<file path="config.mk">
export PLATFORM = ihp-sg13g2
export DESIGN_NAME = two_phase_clkgen
export DESIGN_NICKNAME = d
export VERILOG_FILES = /design/src/rtl/clkgen_pkg.sv /design/src/rtl/phase_counter.sv /design/src/rtl/two_phase_clkgen.sv
export SDC_FILE = /design/constraint.sdc
export NUM_CORES = 1
export LEC_CHECK = 0
export BUFFER_PORTS_ARGS = -buffer_cell sg13g2_buf_2
export CAP_MARGIN = 20
export CORE_ASPECT_RATIO = 0.5
export CORE_MARGIN = 35
export CORE_UTILIZATION = 30
export DETAILED_ROUTE_END_ITERATION = 10
export PLACE_DENSITY = 0.52
export SLEW_MARGIN = 25
export SYNTH_ARGS = -nofsm -noshare
export SYNTH_HDL_FRONTEND = slang
export SYNTH_SLANG_ARGS = --single-unit
export TNS_END_PERCENT = 10
</file>
<file path="constraint.sdc">
create_clock -name i_clk -period 1.2 [get_ports i_clk]
set_input_delay 0.12 -clock i_clk [delete_from_list [all_inputs] [get_ports i_clk]]
set_output_delay 0.12 -clock i_clk [all_outputs]
set_load 0.005 [all_outputs]
</file>
<file path="src/rtl/clkgen_pkg.sv">
// Shared definitions for the two-phase clock generator: FSM states,
// the cycle counter width and the phase outputs driven in each state.
package clkgen_pkg;

   // Width of the completed-cycle counter presented on o_cycle_cnt.
   localparam int CYC_CNT_W = 16;

   // One full phase cycle walks P1 -> D1 -> P2 -> D2; HALT parks between runs.
   typedef enum logic [2:0] {
      HALT = 3'd0,
      P1   = 3'd1,
      D1   = 3'd2,
      P2   = 3'd3,
      D2   = 3'd4
   } state_t;

   // Phase enables asserted while sitting in a given state.
   typedef struct packed {
      logic phi1;
      logic phi2;
   } phase_t;

   // Only P1 and P2 drive a phase; every other state holds both low.
   function automatic phase_t phase_enc(input state_t s);
      phase_t p;
      p = '0;
      case (s)
         P1:      p.phi1 = 1'b1;
         P2:      p.phi2 = 1'b1;
         default: p = '0;
      endcase
      return p;
   endfunction

endpackage

</file>
<file path="src/rtl/phase_counter.sv">
// Loadable down-counter that times how long the FSM stays in a state.
// The FSM loads (duration-1) on state entry and leaves when o_zero is set.
module phase_counter #(
   parameter int CNT_W = 4
) (
   input  logic             i_clk,
   input  logic             i_rst_n,
   input  logic             i_load,
   input  logic [CNT_W-1:0] i_load_val,
   output logic             o_zero
);

   logic [CNT_W-1:0] r_cnt;

   // Load on request, otherwise count down and rest at zero.
   always_ff @(posedge i_clk or negedge i_rst_n) begin
      if (!i_rst_n) begin
         r_cnt <= '0;
      end else if (i_load) begin
         r_cnt <= i_load_val;
      end else if (r_cnt != '0) begin
         r_cnt <= r_cnt - CNT_W'(1);
      end
   end

   assign o_zero = (r_cnt == '0);

endmodule

</file>
<file path="src/rtl/two_phase_clkgen.sv">
// Two-phase non-overlapping clock generator with run/halt/single-step
// control. Every output is a flop so each enable pair stays glitch-free and
// complementary on every cycle.
module two_phase_clkgen
   import clkgen_pkg::*;
#(
   parameter int HIGH_CYC = 2,
   parameter int DEAD_CYC = 1,
   parameter int CNT_W    = 4
) (
   input  logic                 i_clk,
   input  logic                 i_rst_n,
   input  logic                 i_run,
   input  logic                 i_step,
   output logic                 o_phi1,
   output logic                 o_nphi1,
   output logic                 o_phi2,
   output logic                 o_nphi2,
   output logic                 o_halted,
   output logic                 o_step_ack,
   output logic [CYC_CNT_W-1:0] o_cycle_cnt
);

   localparam int CNT_MAX = (1 << CNT_W) - 1;

   // Durations must fit the phase counter; a zero dead time would let the
   // phases touch, so it is refused outright.
   generate
      if (HIGH_CYC < 1 || HIGH_CYC > CNT_MAX) begin : g_bad_high_cyc
         $error("two_phase_clkgen: HIGH_CYC outside 1..2^CNT_W-1");
      end
      if (DEAD_CYC < 1 || DEAD_CYC > CNT_MAX) begin : g_bad_dead_cyc
         $error("two_phase_clkgen: DEAD_CYC outside 1..2^CNT_W-1");
      end
   endgenerate

   localparam logic [CNT_W-1:0] HIGH_LOAD = CNT_W'(HIGH_CYC - 1);
   localparam logic [CNT_W-1:0] DEAD_LOAD = CNT_W'(DEAD_CYC - 1);

   state_t               r_state;
   state_t               w_state_next;
   logic                 r_stepping;
   logic                 w_stepping_next;
   logic                 r_step;
   logic                 r_step_edge;
   logic                 w_cnt_load;
   logic [CNT_W-1:0]     w_cnt_load_val;
   logic                 w_cnt_zero;
   logic                 w_cycle_done;
   logic                 w_ack_next;
   phase_t               w_phase_next;

   logic                 r_phi1;
   logic                 r_nphi1;
   logic                 r_phi2;
   logic                 r_nphi2;
   logic                 r_halted;
   logic                 r_step_ack;
   logic [CYC_CNT_W-1:0] r_cycle_cnt;

   phase_counter #(
      .CNT_W      (CNT_W)
   ) u_phase_counter (
      .i_clk      (i_clk),
      .i_rst_n    (i_rst_n),
      .i_load     (w_cnt_load),
      .i_load_val (w_cnt_load_val),
      .o_zero     (w_cnt_zero)
   );

   // State register, stepped-cycle flag and STEP edge detector. The edge is
   // registered so HALT reacts one cycle after STEP is seen rising; a pulse
   // arriving outside HALT or alongside RUN simply expires unused.
   always_ff @(posedge i_clk or negedge i_rst_n) begin
      if (!i_rst_n) begin
         r_state     <= HALT;
         r_stepping  <= 1'b0;
         r_step      <= 1'b0;
         r_step_edge <= 1'b0;
      end else begin
         r_state     <= w_state_next;
         r_stepping  <= w_stepping_next;
         r_step      <= i_step;
         r_step_edge <= i_step & ~r_step;
      end
   end

   // Next-state decode: RUN beats a step request in HALT, a stepped cycle
   // always returns to HALT, and no phase is ever cut short.
   always_comb begin
      w_state_next    = r_state;
      w_stepping_next = r_stepping;
      w_cycle_done    = 1'b0;
      w_ack_next      = 1'b0;
      case (r_state)
         HALT: begin
            if (i_run) begin
               w_state_next    = P1;
               w_stepping_next = 1'b0;
            end else if (r_step_edge) begin
               w_state_next    = P1;
               w_stepping_next = 1'b1;
            end
         end
         P1: if (w_cnt_zero) w_state_next = D1;
         D1: if (w_cnt_zero) w_state_next = P2;
         P2: if (w_cnt_zero) w_state_next = D2;
         D2: begin
            if (w_cnt_zero) begin
               w_cycle_done = 1'b1;
               if (i_run && !r_stepping) begin
                  w_state_next = P1;
               end else begin
                  w_state_next    = HALT;
                  w_ack_next      = r_stepping;
                  w_stepping_next = 1'b0;
               end
            end
         end
         default: begin
            w_state_next    = HALT;
            w_stepping_next = 1'b0;
         end
      endcase
   end

   // Reload the duration counter whenever a new state is entered.
   always_comb begin
      w_cnt_load     = (w_state_next != r_state);
      w_cnt_load_val = '0;
      case (w_state_next)
         P1, P2:  w_cnt_load_val = HIGH_LOAD;
         D1, D2:  w_cnt_load_val = DEAD_LOAD;
         default: w_cnt_load_val = '0;
      endcase
   end

   assign w_phase_next = phase_enc(w_state_next);

   // Output flops are loaded from the next state so they line up with it.
   always_ff @(posedge i_clk or negedge i_rst_n) begin
      if (!i_rst_n) begin
         r_phi1      <= 1'b0;
         r_nphi1     <= 1'b1;
         r_phi2      <= 1'b0;
         r_nphi2     <= 1'b1;
         r_halted    <= 1'b1;
         r_step_ack  <= 1'b0;
         r_cycle_cnt <= '0;
      end else begin
         r_phi1     <= w_phase_next.phi1;
         r_nphi1    <= ~w_phase_next.phi1;
         r_phi2     <= w_phase_next.phi2;
         r_nphi2    <= ~w_phase_next.phi2;
         r_halted   <= (w_state_next == HALT);
         r_step_ack <= w_ack_next;
         if (w_cycle_done) begin
            r_cycle_cnt <= r_cycle_cnt + CYC_CNT_W'(1);
         end
      end
   end

   assign o_phi1      = r_phi1;
   assign o_nphi1     = r_nphi1;
   assign o_phi2      = r_phi2;
   assign o_nphi2     = r_nphi2;
   assign o_halted    = r_halted;
   assign o_step_ack  = r_step_ack;
   assign o_cycle_cnt = r_cycle_cnt;

endmodule

</file>
==> metrics.md, run 1 <==
| Metric | Value |
|---|---|
| Clock share of power | 16.8% |
| First-pass GRT wire length | 7460 um |
| Initial antenna violation count | 0 |
| Worst path slowest cell | and4_1 |
| Core area | 8100 um^2 |
| Via-per-instance ratio | 5.98 |
| Initial drt markers | 26 |
| Dpl ws | 48.0 ps |
| CTS tree | built |
| Worst Max-Slew Pin Slew | 236 ps |
| Htree depth | 3 |
| Clock Sinks | 32 |
| Dominant synthesized flop cell | dfrbpq_1 |
| Skew final | between 2 and 3 ps |
| CP Class | reg2reg |
| Final nets | 195 |
| Row count | 16 |
| Vias | 1131 |
| Max_cap viols | 0 |
| Hold Worst Slack | around 120 ps |
| Max-slew headroom | 90.6% |
| DRT antenna net count | 0 |
| Routed WL per cell | 26.1 um |
| Crit share post-route | just over 90% |
| Routed WL | approximately 5000 um |
| Metal4 routed WL | approximately 18 um |
| Number of detailed-route iterations in the first pass | 4 |
| Multi-input gate area | between 1000 and 1500 um^2 |
| CP startpoint kind | register |
| DIE WIDTH | approximately 200 um |
| Sequential power share | between 50% and 60% |
| Worst setup path end | o_cycle_cnt[12] |
| Crit path depth | 4 |
| R2r setup slk | 80 ps |
| Buffers on Ports | 25 |
| Net Sw Frac | 24.5% |
| Synth Register Bits | 32 |
| Synth warn | 1 |
| Post-CTS Repair Setup Buffers | 0 |
| Largest net degree at the start of global routing | 9 |
| CP max stage delay | 300 ps |
| Syn_nets | 148 |
| Unrepaired setup endpoints after global routing | yes |
| Peak supply drop | 3.46 mV |
| Seq/Total Area, Yosys | 58.1% |
| Most common cell after layout, fill and taps aside | dfrbpq_1 |
| Ratio of cells with drive above 1 in the final layout | between 20 and 25% |
| GP Congestion | about 0.47 |
| I/O pins | 26 |
| Worst Reg-to-Reg Cells | 4 |
| Util after Layout | around two fifths |
| Top delay family on crit path | simple AND/OR/NAND/NOR gates |
| Total track usage | 2.37% |
| DRC viols | 0 |
| Arrival @ worst endpoint | 1220 ps |
| Pins over their fanout limit | 0 |
| DR top layer | Metal4 |
| Power consumption | 3.04 mW |
| Final Hold Violating Endpoints | 0 |
| Root Buffer Master | buf_4 |
| Mapped Area | between 2000 and 3000 um^2 |
| Vias in the first global route | 1202 |
| Worst-path clk slew | about 40 ps |
| Die ar. | roughly 28000 um^2 |
| CP startpoint | u_phase_counter.r_cnt[2] |
| Max Freq | approximately 890 MHz |
| Final instance area | ~3100 um^2 |
| Reg2reg end | o_cycle_cnt[12] |
| N_diodes | 0 |
| Combinational group share of total power | 24.3% |
| # fillers | 503 |
| Min-delay worst type | in2async |
| Critical path, cell by cell | nor4_2, and4_1, nand4_1, xnor2_1 |
| Worst skew pair latency | 220 ps |
| Buffers and inverters on the worst path | 0 |
| Worst setup EP type | register |
| Commonest non-fill, non-tap cells in the layout | dfrbpq_1 (32), buf_2 (29), xnor2_1 (14) |
| FF/Latch Area | around 1600 um^2 |
| Leak | 325 nW |
| GRT overflow | 0 |
| Tap cell count | 0 |
| # setup viols final | 0 |
| DP Area | 2980 um^2 |
| Pwr Density | 970 nW/um^2 |
| TritonCTS buffer count | 9 |
| Distinct cells, synth | 28 |
| Worst setup margin | between 70 and 80 ps |
| Status | completed |
| Pins Over Slew Limit | 0 |
| Fin crit period | about 1100 ps |
| Max Fanout on Critical Path | 7 |
| Chip Height | 137 um |
| Reg-to-Reg Start | u_phase_counter.r_cnt[2] |
| Net Switching | between 0.7 and 0.8 mW |
| Mean Syn Cell Area | 18.7 um^2 |
| WL Metal2 | ~2700 um |
| Dpl hpwl | 3930 um |
| WP data required | ~1300 ps |
| P&R area growth vs syn | 16.2% |
| Cell Int Power | about 2.3 mW |
| Mapped Cells | roughly 140 |
| Clk buf depth | 2 |
| Wire length on Metal3 | ~2200 um |
| Initial Util | around a third |
layout make-up:
cell class,count,share of cell area [%]
Sequential cell,32,50.0
Multi-Input combinational cell,96,32.4
Clock buffer,9,4.17
Inverter,10,1.74
Timing Repair Buffer,42,11.7
metal layers:
layer,up-vias,track usage [%]
Metal1,612,-
Metal2,511,5.56
Metal3,8,4.05
Metal4,0,0
Metal5,-,0
stage by stage:
step / TNS [ps] / instances
CTS: 0 / 189
global placement: 0 / 179
detailed placement: 0 / 179
global route: -2.01 / 189
floorplan: 0 / 144
finish: 0 / 189
cell usage after synthesis, types with 2 or more instances:
master	number	area share, %
a21o_1	3	1.4
nor2_1	11	3.0
dfrbpq_1	32	58
a22oi_1	3	1.2
nor3_1	5	1.7
and2_1	4	1.3
o21ai_1	7	2.4
nand4_1	7	2.8
or4_1	2	1.1
a21oi_1	7	2.4
nand2b_1	3	1.0
buf_1	2	0.54
nand3_1	7	2.4
nand2_1	9	2.4
buf_2	2	0.67
or2_1	2	0.67
inv_1	10	2.0
xnor2_1	14	7.5
nor4_1	3	1.2
xor2_1	3	1.6
state kept, by name, indices dropped and copies added, names as in the netlist:
| register | count |
|---|---|
| o_cycle_cnt | 16 |
| u_phase_counter.r_cnt | 4 |
| r_state | 3 |
| o_halted | 1 |
| o_nphi1 | 1 |
| o_nphi2 | 1 |
| o_phi1 | 1 |
| o_phi2 | 1 |
| o_step_ack | 1 |
| r_step | 1 |
| r_step_edge | 1 |
| r_stepping | 1 |
worst min path at each step:
stage | to | slack [ps] | cells after the start
2_1_floorplan | r_step | 150 | 0
3_3_place_gp | r_step | 220 | 1
3_5_place_dp | r_step | 220 | 1
4_1_cts | u_phase_counter.r_cnt[0] | 110 | 1
5_1_grt | u_phase_counter.r_cnt[0] | 110 | 1
6_report | u_phase_counter.r_cnt[0] | 120 | 1
cells by family after synthesis:
| kind of cell | Yosys count | synth area share (%) |
|---|---|---|
| simple gates | 59 | 20.8 |
| compound gates | 20 | 7.33 |
| buf+inv | 16 | 4.64 |
| xor+xnor | 17 | 9.15 |
| flops | 32 | 58.1 |
power groups by stage:
stage               logic (mW)  registers (mW)  clock network [mW]
global route             0.826            1.80               0.569
finish                   0.739            1.79               0.511
CTS                      0.738            1.79               0.531
floorplan                0.495            1.82                   0
global placement         0.736            1.81                   0
detailed placement       0.731            1.81                   0
repair_timing:
action / in CTS / in global routing
resized for setup: 0 / 1
hold buffers: 1 / 0
endpoints found under the hold margin: 1 / 0
setup endpoints to repair: 0 / 4
(Power assumes the default switching activity.)
==> inputs of run 2 (changes only) <==
--- a/config.mk
+++ b/config.mk
@@ -11,7 +11,8 @@
 export CORE_MARGIN = 35
 export CORE_UTILIZATION = 30
 export DETAILED_ROUTE_END_ITERATION = 10
-export PLACE_DENSITY = 0.52
+export PLACE_DENSITY_LB_ADDON = 0.2
+export REMOVE_ABC_BUFFERS = 1
 export SLEW_MARGIN = 25
 export SYNTH_ARGS = -nofsm -noshare
 export SYNTH_HDL_FRONTEND = slang
==> run 2 against run 1 <==
Net effect:
- sequential share of layout area is 0.14 points lower
- total power about the same
- global-route usage increased by 0.057 points
- non-clock buffer count grew 2
- highest routed layer unchanged
- sequential power is essentially flat
- largest power group unchanged
- critical path type unchanged
==> metrics.md, run 2 (synthesized netlist as in run 1, its figures left out) <==
| Metric | Value |
|---|---|
| DIE WIDTH | 204 um (unchanged) |
| Core area | 8100 um^2 (unchanged) |
| Row count | 16 (unchanged) |
| GP Congestion | 0.459 (-3.1%) |
| N_diodes | 0 (unchanged) |
| # setup viols final | 0 (unchanged) |
| Number of detailed-route iterations in the first pass | 4 (unchanged) |
| Critical path, cell by cell | nor4_2, and4_1, nand4_1, xnor2_1 |
| Max-slew headroom | 90.8% (+0.25 points) |
| Ratio of cells with drive above 1 in the final layout | 19.9% (-1.8 points) |
| First-pass GRT wire length | 7470 um (about the same) |
| Clock Sinks | 32 (unchanged) |
| Util after Layout | 38.8% (+0.11 points) |
| Largest net degree at the start of global routing | 9 (unchanged) |
| Routed WL | 4880 um (-1.1%) |
| Metal4 routed WL | 10 um (-44%) |
| Buffers on Ports | 25 (unchanged) |
| Clock share of power | 16.5% (-0.3 points) |
| DRT antenna net count | 0 (unchanged) |
| Peak supply drop | 3.18 mV (-8.0%) |
| Routed WL per cell | 25.5 um (-2.1%) |
| Clk buf depth | 2 (unchanged) |
| Top delay family on crit path | simple AND/OR/NAND/NOR gates |
| P&R area growth vs syn | 16.5% |
| Pins over their fanout limit | 0 (unchanged) |
| Tap cell count | 0 (unchanged) |
| DR top layer | Metal4 |
| Final Hold Violating Endpoints | 0 (unchanged) |
| Buffers and inverters on the worst path | 0 (unchanged) |
| DRC viols | 0 (unchanged) |
| Dpl hpwl | 3920 um (-0.32%) |
| CP Class | reg2reg |
| Reg-to-Reg Start | u_phase_counter.r_cnt[2] |
| Worst skew pair latency | 220 ps (about the same) |
| Max Freq | 921 MHz (+3.4%) |
| Reg2reg end | o_cycle_cnt[12] |
| Sequential power share | 59.2% (+0.3 points) |
| Worst-path clk slew | 30 ps (about the same) |
| Cell Int Power | 2.30 mW (+0.21%) |
| Skew final | 2.01 ps (-0.762 ps) |
| Arrival @ worst endpoint | 1190 ps (-30 ps) |
| Commonest non-fill, non-tap cells in the layout | dfrbpq_1 (32), buf_2 (26), buf_1 (17) |
| Final nets | 197 (+1.0%) |
| Die ar. | 28000 um^2 (unchanged) |
| Htree depth | 3 (unchanged) |
| Net Switching | 0.742 mW (-0.34%) |
| WP data required | 1300 ps (about the same) |
| Chip Height | 137 um (unchanged) |
| Vias in the first global route | 1165 (-3.1%) |
| Min-delay worst type | in2async |
| Most common cell after layout, fill and taps aside | dfrbpq_1 |
| Total track usage | 2.43% (+0.057 points) |
| Via-per-instance ratio | 5.87 (-1.9%) |
| Vias | 1121 (-0.88%) |
| Unrepaired setup endpoints after global routing | no |
| Crit share post-route | 90.5% (-3.0 points) |
| Wire length on Metal3 | 1970 um (-10%) |
| Root Buffer Master | buf_4 |
| Combinational group share of total power | 24.3% (about the same) |
| Leak | 324 nW (-0.38%) |
| CTS tree | built |
| Initial antenna violation count | 0 (unchanged) |
| I/O pins | 26 (unchanged) |
| Max Fanout on Critical Path | 7 (unchanged) |
| # fillers | 519 (+3.2%) |
| Power consumption | 3.04 mW (about the same) |
| Worst setup EP type | register |
| Pins Over Slew Limit | 0 (unchanged) |
| Max_cap viols | 0 (unchanged) |
| CP max stage delay | 300 ps (about the same) |
| CP startpoint kind | register |
| Initial drt markers | 42 (+62%) |
| Worst Reg-to-Reg Cells | 4 (unchanged) |
| Worst Max-Slew Pin Slew | 230 ps (-6.34 ps) |
| GRT overflow | 0 (unchanged) |
| R2r setup slk | 110 ps (+40 ps) |
| TritonCTS buffer count | 9 (unchanged) |
| Max reg flops | 16 (unchanged) |
| Initial Util | 33.3% (unchanged) |
| Fin crit period | 1090 ps (-36.6 ps) |
| Pwr Density | 968 nW/um^2 (-0.21%) |
| WL Metal2 | 2900 um (+6.4%) |
| Worst path slowest cell | and4_1 |
| Net Sw Frac | 24.4% (-0.10 points) |
| Status | completed |
## run 2: changes by cell type in the layout (fill, tap and decap cells not counted), sizes merged
cell,previous run,this run
buf,50,52
## run 2: layout make-up
cell class	count	area, um^2	area share (%)
Timing Repair Buffer	44	376	11.9
Clock buffer	9	131	4.15
Sequential cell	32	1570	49.9
Inverter	10	54.4	1.73
Multi-Input combinational cell	96	1020	32.3
## run 2: repair_timing
item                                    4_1_cts  5_1_grt
endpoints found under the hold margin         1        0
hold buffers                                  1        0
setup buffers                                 0        0
gates resized for setup                       0        1
endpoints found under the setup margin        0        3
## run 2: worst max-delay path by stage
stage / from / endpoint / depth (start not counted)
2_1_floorplan: u_phase_counter.r_cnt[0] / o_cycle_cnt[12] / 4
3_3_place_gp: u_phase_counter.r_cnt[2] / o_cycle_cnt[15] / 4
3_5_place_dp: u_phase_counter.r_cnt[2] / u_phase_counter.r_cnt[3] / 5
4_1_cts: u_phase_counter.r_cnt[2] / u_phase_counter.r_cnt[3] / 5
5_1_grt: u_phase_counter.r_cnt[2] / o_cycle_cnt[15] / 4
6_report: u_phase_counter.r_cnt[2] / o_cycle_cnt[12] / 4
## run 2: metal layers
metal / GRT usage [%] / vias to the layer above
Metal2: 6.09 / 501
Metal4: 0 / 0
Metal3: 3.83 / 6
Metal1: - / 614
Metal5: 0 / -
## run 2: per-stage QoR
stage / cells / hold slack [ps] / setup TNS [ps] / area, um^2 / worst slack [ps]
2_1_floorplan: 138 / 152 / -199 / 2630 / -49.8
3_3_place_gp: 181 / 219 / 0 / 2990 / 137
3_5_place_dp: 181 / 220 / 0 / 2990 / 88.5
4_1_cts: 191 / 126 / 0 / 3130 / 87.9
5_1_grt: 191 / 120 / 0 / 3140 / 30.0
6_report: 191 / 132 / 0 / 3140 / 114
## run 2: worst reg2reg max path: cells and delay by family (launching register included)
kind                      cells  stage delay [ps]
xor gates and xnor gates      1              110
and+or+nand+nor               3              650
DFF                           1              210
## run 2: power by group through the flow
stage	combinational, mW	sequential, mW	clock (mW)
2_1_floorplan	0.392	1.84	0
3_3_place_gp	0.738	1.82	0
3_5_place_dp	0.732	1.82	0
4_1_cts	0.737	1.80	0.522
5_1_grt	0.828	1.82	0.556
6_report	0.739	1.80	0.501
==> inputs of run 3 (changes only) <==
--- a/config.mk
+++ b/config.mk
@@ -5,6 +5,7 @@
 export SDC_FILE = /design/constraint.sdc
 export NUM_CORES = 1
 export LEC_CHECK = 0
+export ABC_AREA = 0
 export BUFFER_PORTS_ARGS = -buffer_cell sg13g2_buf_2
 export CAP_MARGIN = 20
 export CORE_ASPECT_RATIO = 0.5
==> constraint.sdc (replaced) <==
create_clock -name i_clk -period 1.19 [get_ports i_clk]
set_input_delay 0.1785 -clock i_clk [delete_from_list [all_inputs] [get_ports i_clk]]
set_output_delay 0.1785 -clock i_clk [all_outputs]
set_load 0.005 [all_outputs]
==> run 3 against run 2 <==
Net effect:
- sequential power is essentially flat
- combinational power grew 0.8%
- worst setup slack lost 39 ps
- hold slack lost 82 ps
- critical path depth grew 2
- clock skew is essentially flat
- first-iteration DRC count shrank 48%
- total power grew 0.77%
- count of clock-buffer cells in the layout is the same
- cell count is the same
- sequential share of layout area grew 0.32 points
- via count shrank 1.9%
==> metrics.md, run 3 (synthesized netlist as in run 1, its figures left out) <==
| Metric | Value |
|---|---|
| CP Class | reg2reg |
| Peak supply drop | 6.89 mV (+120%) |
| DIE WIDTH | 204 um (unchanged) |
| Max Freq | 897 MHz (-2.6%) |
| Row count | 16 (unchanged) |
| Initial antenna violation count | 0 (unchanged) |
| Max reg flops | 16 (unchanged) |
| Number of detailed-route iterations in the first pass | 4 (unchanged) |
| Worst-path clk slew | 40 ps (about the same) |
| Min-delay worst type | in2reg |
| Pwr Density | 982 nW/um^2 (+1.4%) |
| Total track usage | 2.46% (+0.037 points) |
| TritonCTS buffer count | 9 (unchanged) |
| Dpl hpwl | 3830 um (-2.3%) |
| Pins over their fanout limit | 0 (unchanged) |
| P&R area growth vs syn | 15.8% |
| Ratio of cells with drive above 1 in the final layout | 19.4% (-0.52 points) |
| Max_cap viols | 0 (unchanged) |
| Post-cts resize count | 0 (unchanged) |
| CP startpoint kind | register |
| Power consumption | 3.07 mW (+0.77%) |
| Fin crit period | 1110 ps (+28.8 ps) |
| N_diodes | 0 (unchanged) |
| Worst setup margin | 75.1 ps (-38.8 ps) |
| Root Buffer Master | buf_4 |
| DRC viols | 0 (unchanged) |
| DRT antenna net count | 0 (unchanged) |
| Skew final | 1.60 ps (-0.407 ps) |
| Dpl ws | 80.3 ps (-8.24 ps) |
| Status | completed |
| Worst skew pair latency | 220 ps (about the same) |
| Most common cell after layout, fill and taps aside | dfrbpq_1 |
| Arrival @ worst endpoint | 1220 ps (+30 ps) |
| Routed WL | 4860 um (-0.41%) |
| GRT overflow | 0 (unchanged) |
| Worst Max-Slew Pin Slew | 225 ps (-4.47 ps) |
| Pins Over Slew Limit | 0 (unchanged) |
| Via-per-instance ratio | 5.76 (-1.9%) |
| Chip Height | 137 um (unchanged) |
| Max-slew headroom | 91.0% (+0.18 points) |
| Largest net degree at the start of global routing | 9 (unchanged) |
| Leak | 324 nW (+0.12%) |
| Routed WL per cell | 25.4 um (-0.41%) |
| Worst setup EP type | register |
| Final nets | 197 (unchanged) |
| First-pass GRT wire length | 7620 um (+2.0%) |
| # setup viols final | 0 (unchanged) |
| Clk buf depth | 2 (unchanged) |
| Crit share post-route | 93.7% (+3.2 points) |
| Initial drt markers | 22 (-48%) |
| Clock Sinks | 32 (unchanged) |
| Initial Util | 33.3% (unchanged) |
| Util after Layout | 38.6% (-0.25 points) |
| Unrepaired setup endpoints after global routing | yes |
| Vias in the first global route | 1181 (+1.4%) |
| Htree depth | 3 (unchanged) |
| I/O pins | 26 (unchanged) |
| Buffers on Ports | 25 (unchanged) |
| Final Hold Violating Endpoints | 0 (unchanged) |
| Core area | 8100 um^2 (unchanged) |
| # fillers | 512 (-1.3%) |
| GP Congestion | 0.459 (about the same) |
| Tap cell count | 0 (unchanged) |
| Commonest non-fill, non-tap cells in the layout | dfrbpq_1 (32), buf_2 (26), buf_1 (18) |
| CTS tree | built |
| Die ar. | 28000 um^2 (unchanged) |
| Max Fanout on Critical Path | 8 (+1) |
| Vias | 1100 (-1.9%) |
| WP data required | 1290 ps (about the same) |
==> run 3: per-layer routing <==
| metal | up-vias | GRT usage (%) | routed length, um |
|---|---|---|---|
| Metal1 | 609 | - | - |
| Metal2 | 487 | 5.88 | 2720 |
| Metal3 | 4 | 4.14 | 2110 |
| Metal4 | 0 | 0 | 23 |
| Metal5 | - | 0 | 0 |
==> run 3: final timing paths <==
kind                                                from                  endpoint  slack [ps]  cells after the start
worst max-delay path            u_phase_counter.r_cnt[2]  u_phase_counter.r_cnt[2]          80                      6
worst min-delay path                              i_step                    r_step          50                      1
worst max register to register  u_phase_counter.r_cnt[2]  u_phase_counter.r_cnt[2]          80                      6
worst min register to register                    r_step               r_step_edge         230                      1
max in group asynchronous                        i_rst_n                    r_step         700                      2
min in group asynchronous                        i_rst_n                   o_nphi2         190                      1
==> run 3: final cells by class <==
cell class                      instances  area (um^2)  share of cell area (%)
Timing Repair Buffer                   44          367                    11.7
Sequential cell                        32         1570                    50.2
Multi-Input combinational cell         96         1010                    32.2
Clock buffer                            9          131                    4.18
Inverter                               10         54.4                    1.74
==> run 3: repair_timing <==
item,4_1_cts,5_1_grt
setup buffers,0,0
endpoints found under the setup margin,0,4
hold buffers,0,0
==> run 3: worst max-delay path, cell delays in order (launching register included) <==
cell and delay (ps):
dfrbpq_1 210, nor4_2 200, buf_2 180, nor3_1 70
nor4_1 170, buf_1 130, a21oi_1 40
==> run 3: report_power, final <==
group	switching [mW]	total [mW]	internal (mW)
clock	0.239	0.515	0.276
sequential	0.0793	1.81	1.73
combinational	0.429	0.745	0.316
==> run 3: metrics by stage <==
step                hold slack (ps)  setup TNS [ps]  area [um^2]  cells
floorplan                       211            -269         2630    138
global placement                225               0         2990    182
detailed placement              225               0         2990    182
CTS                            36.3               0         3120    191
global route                   20.5           -17.4         3120    191
finish                         49.8               0         3120    191
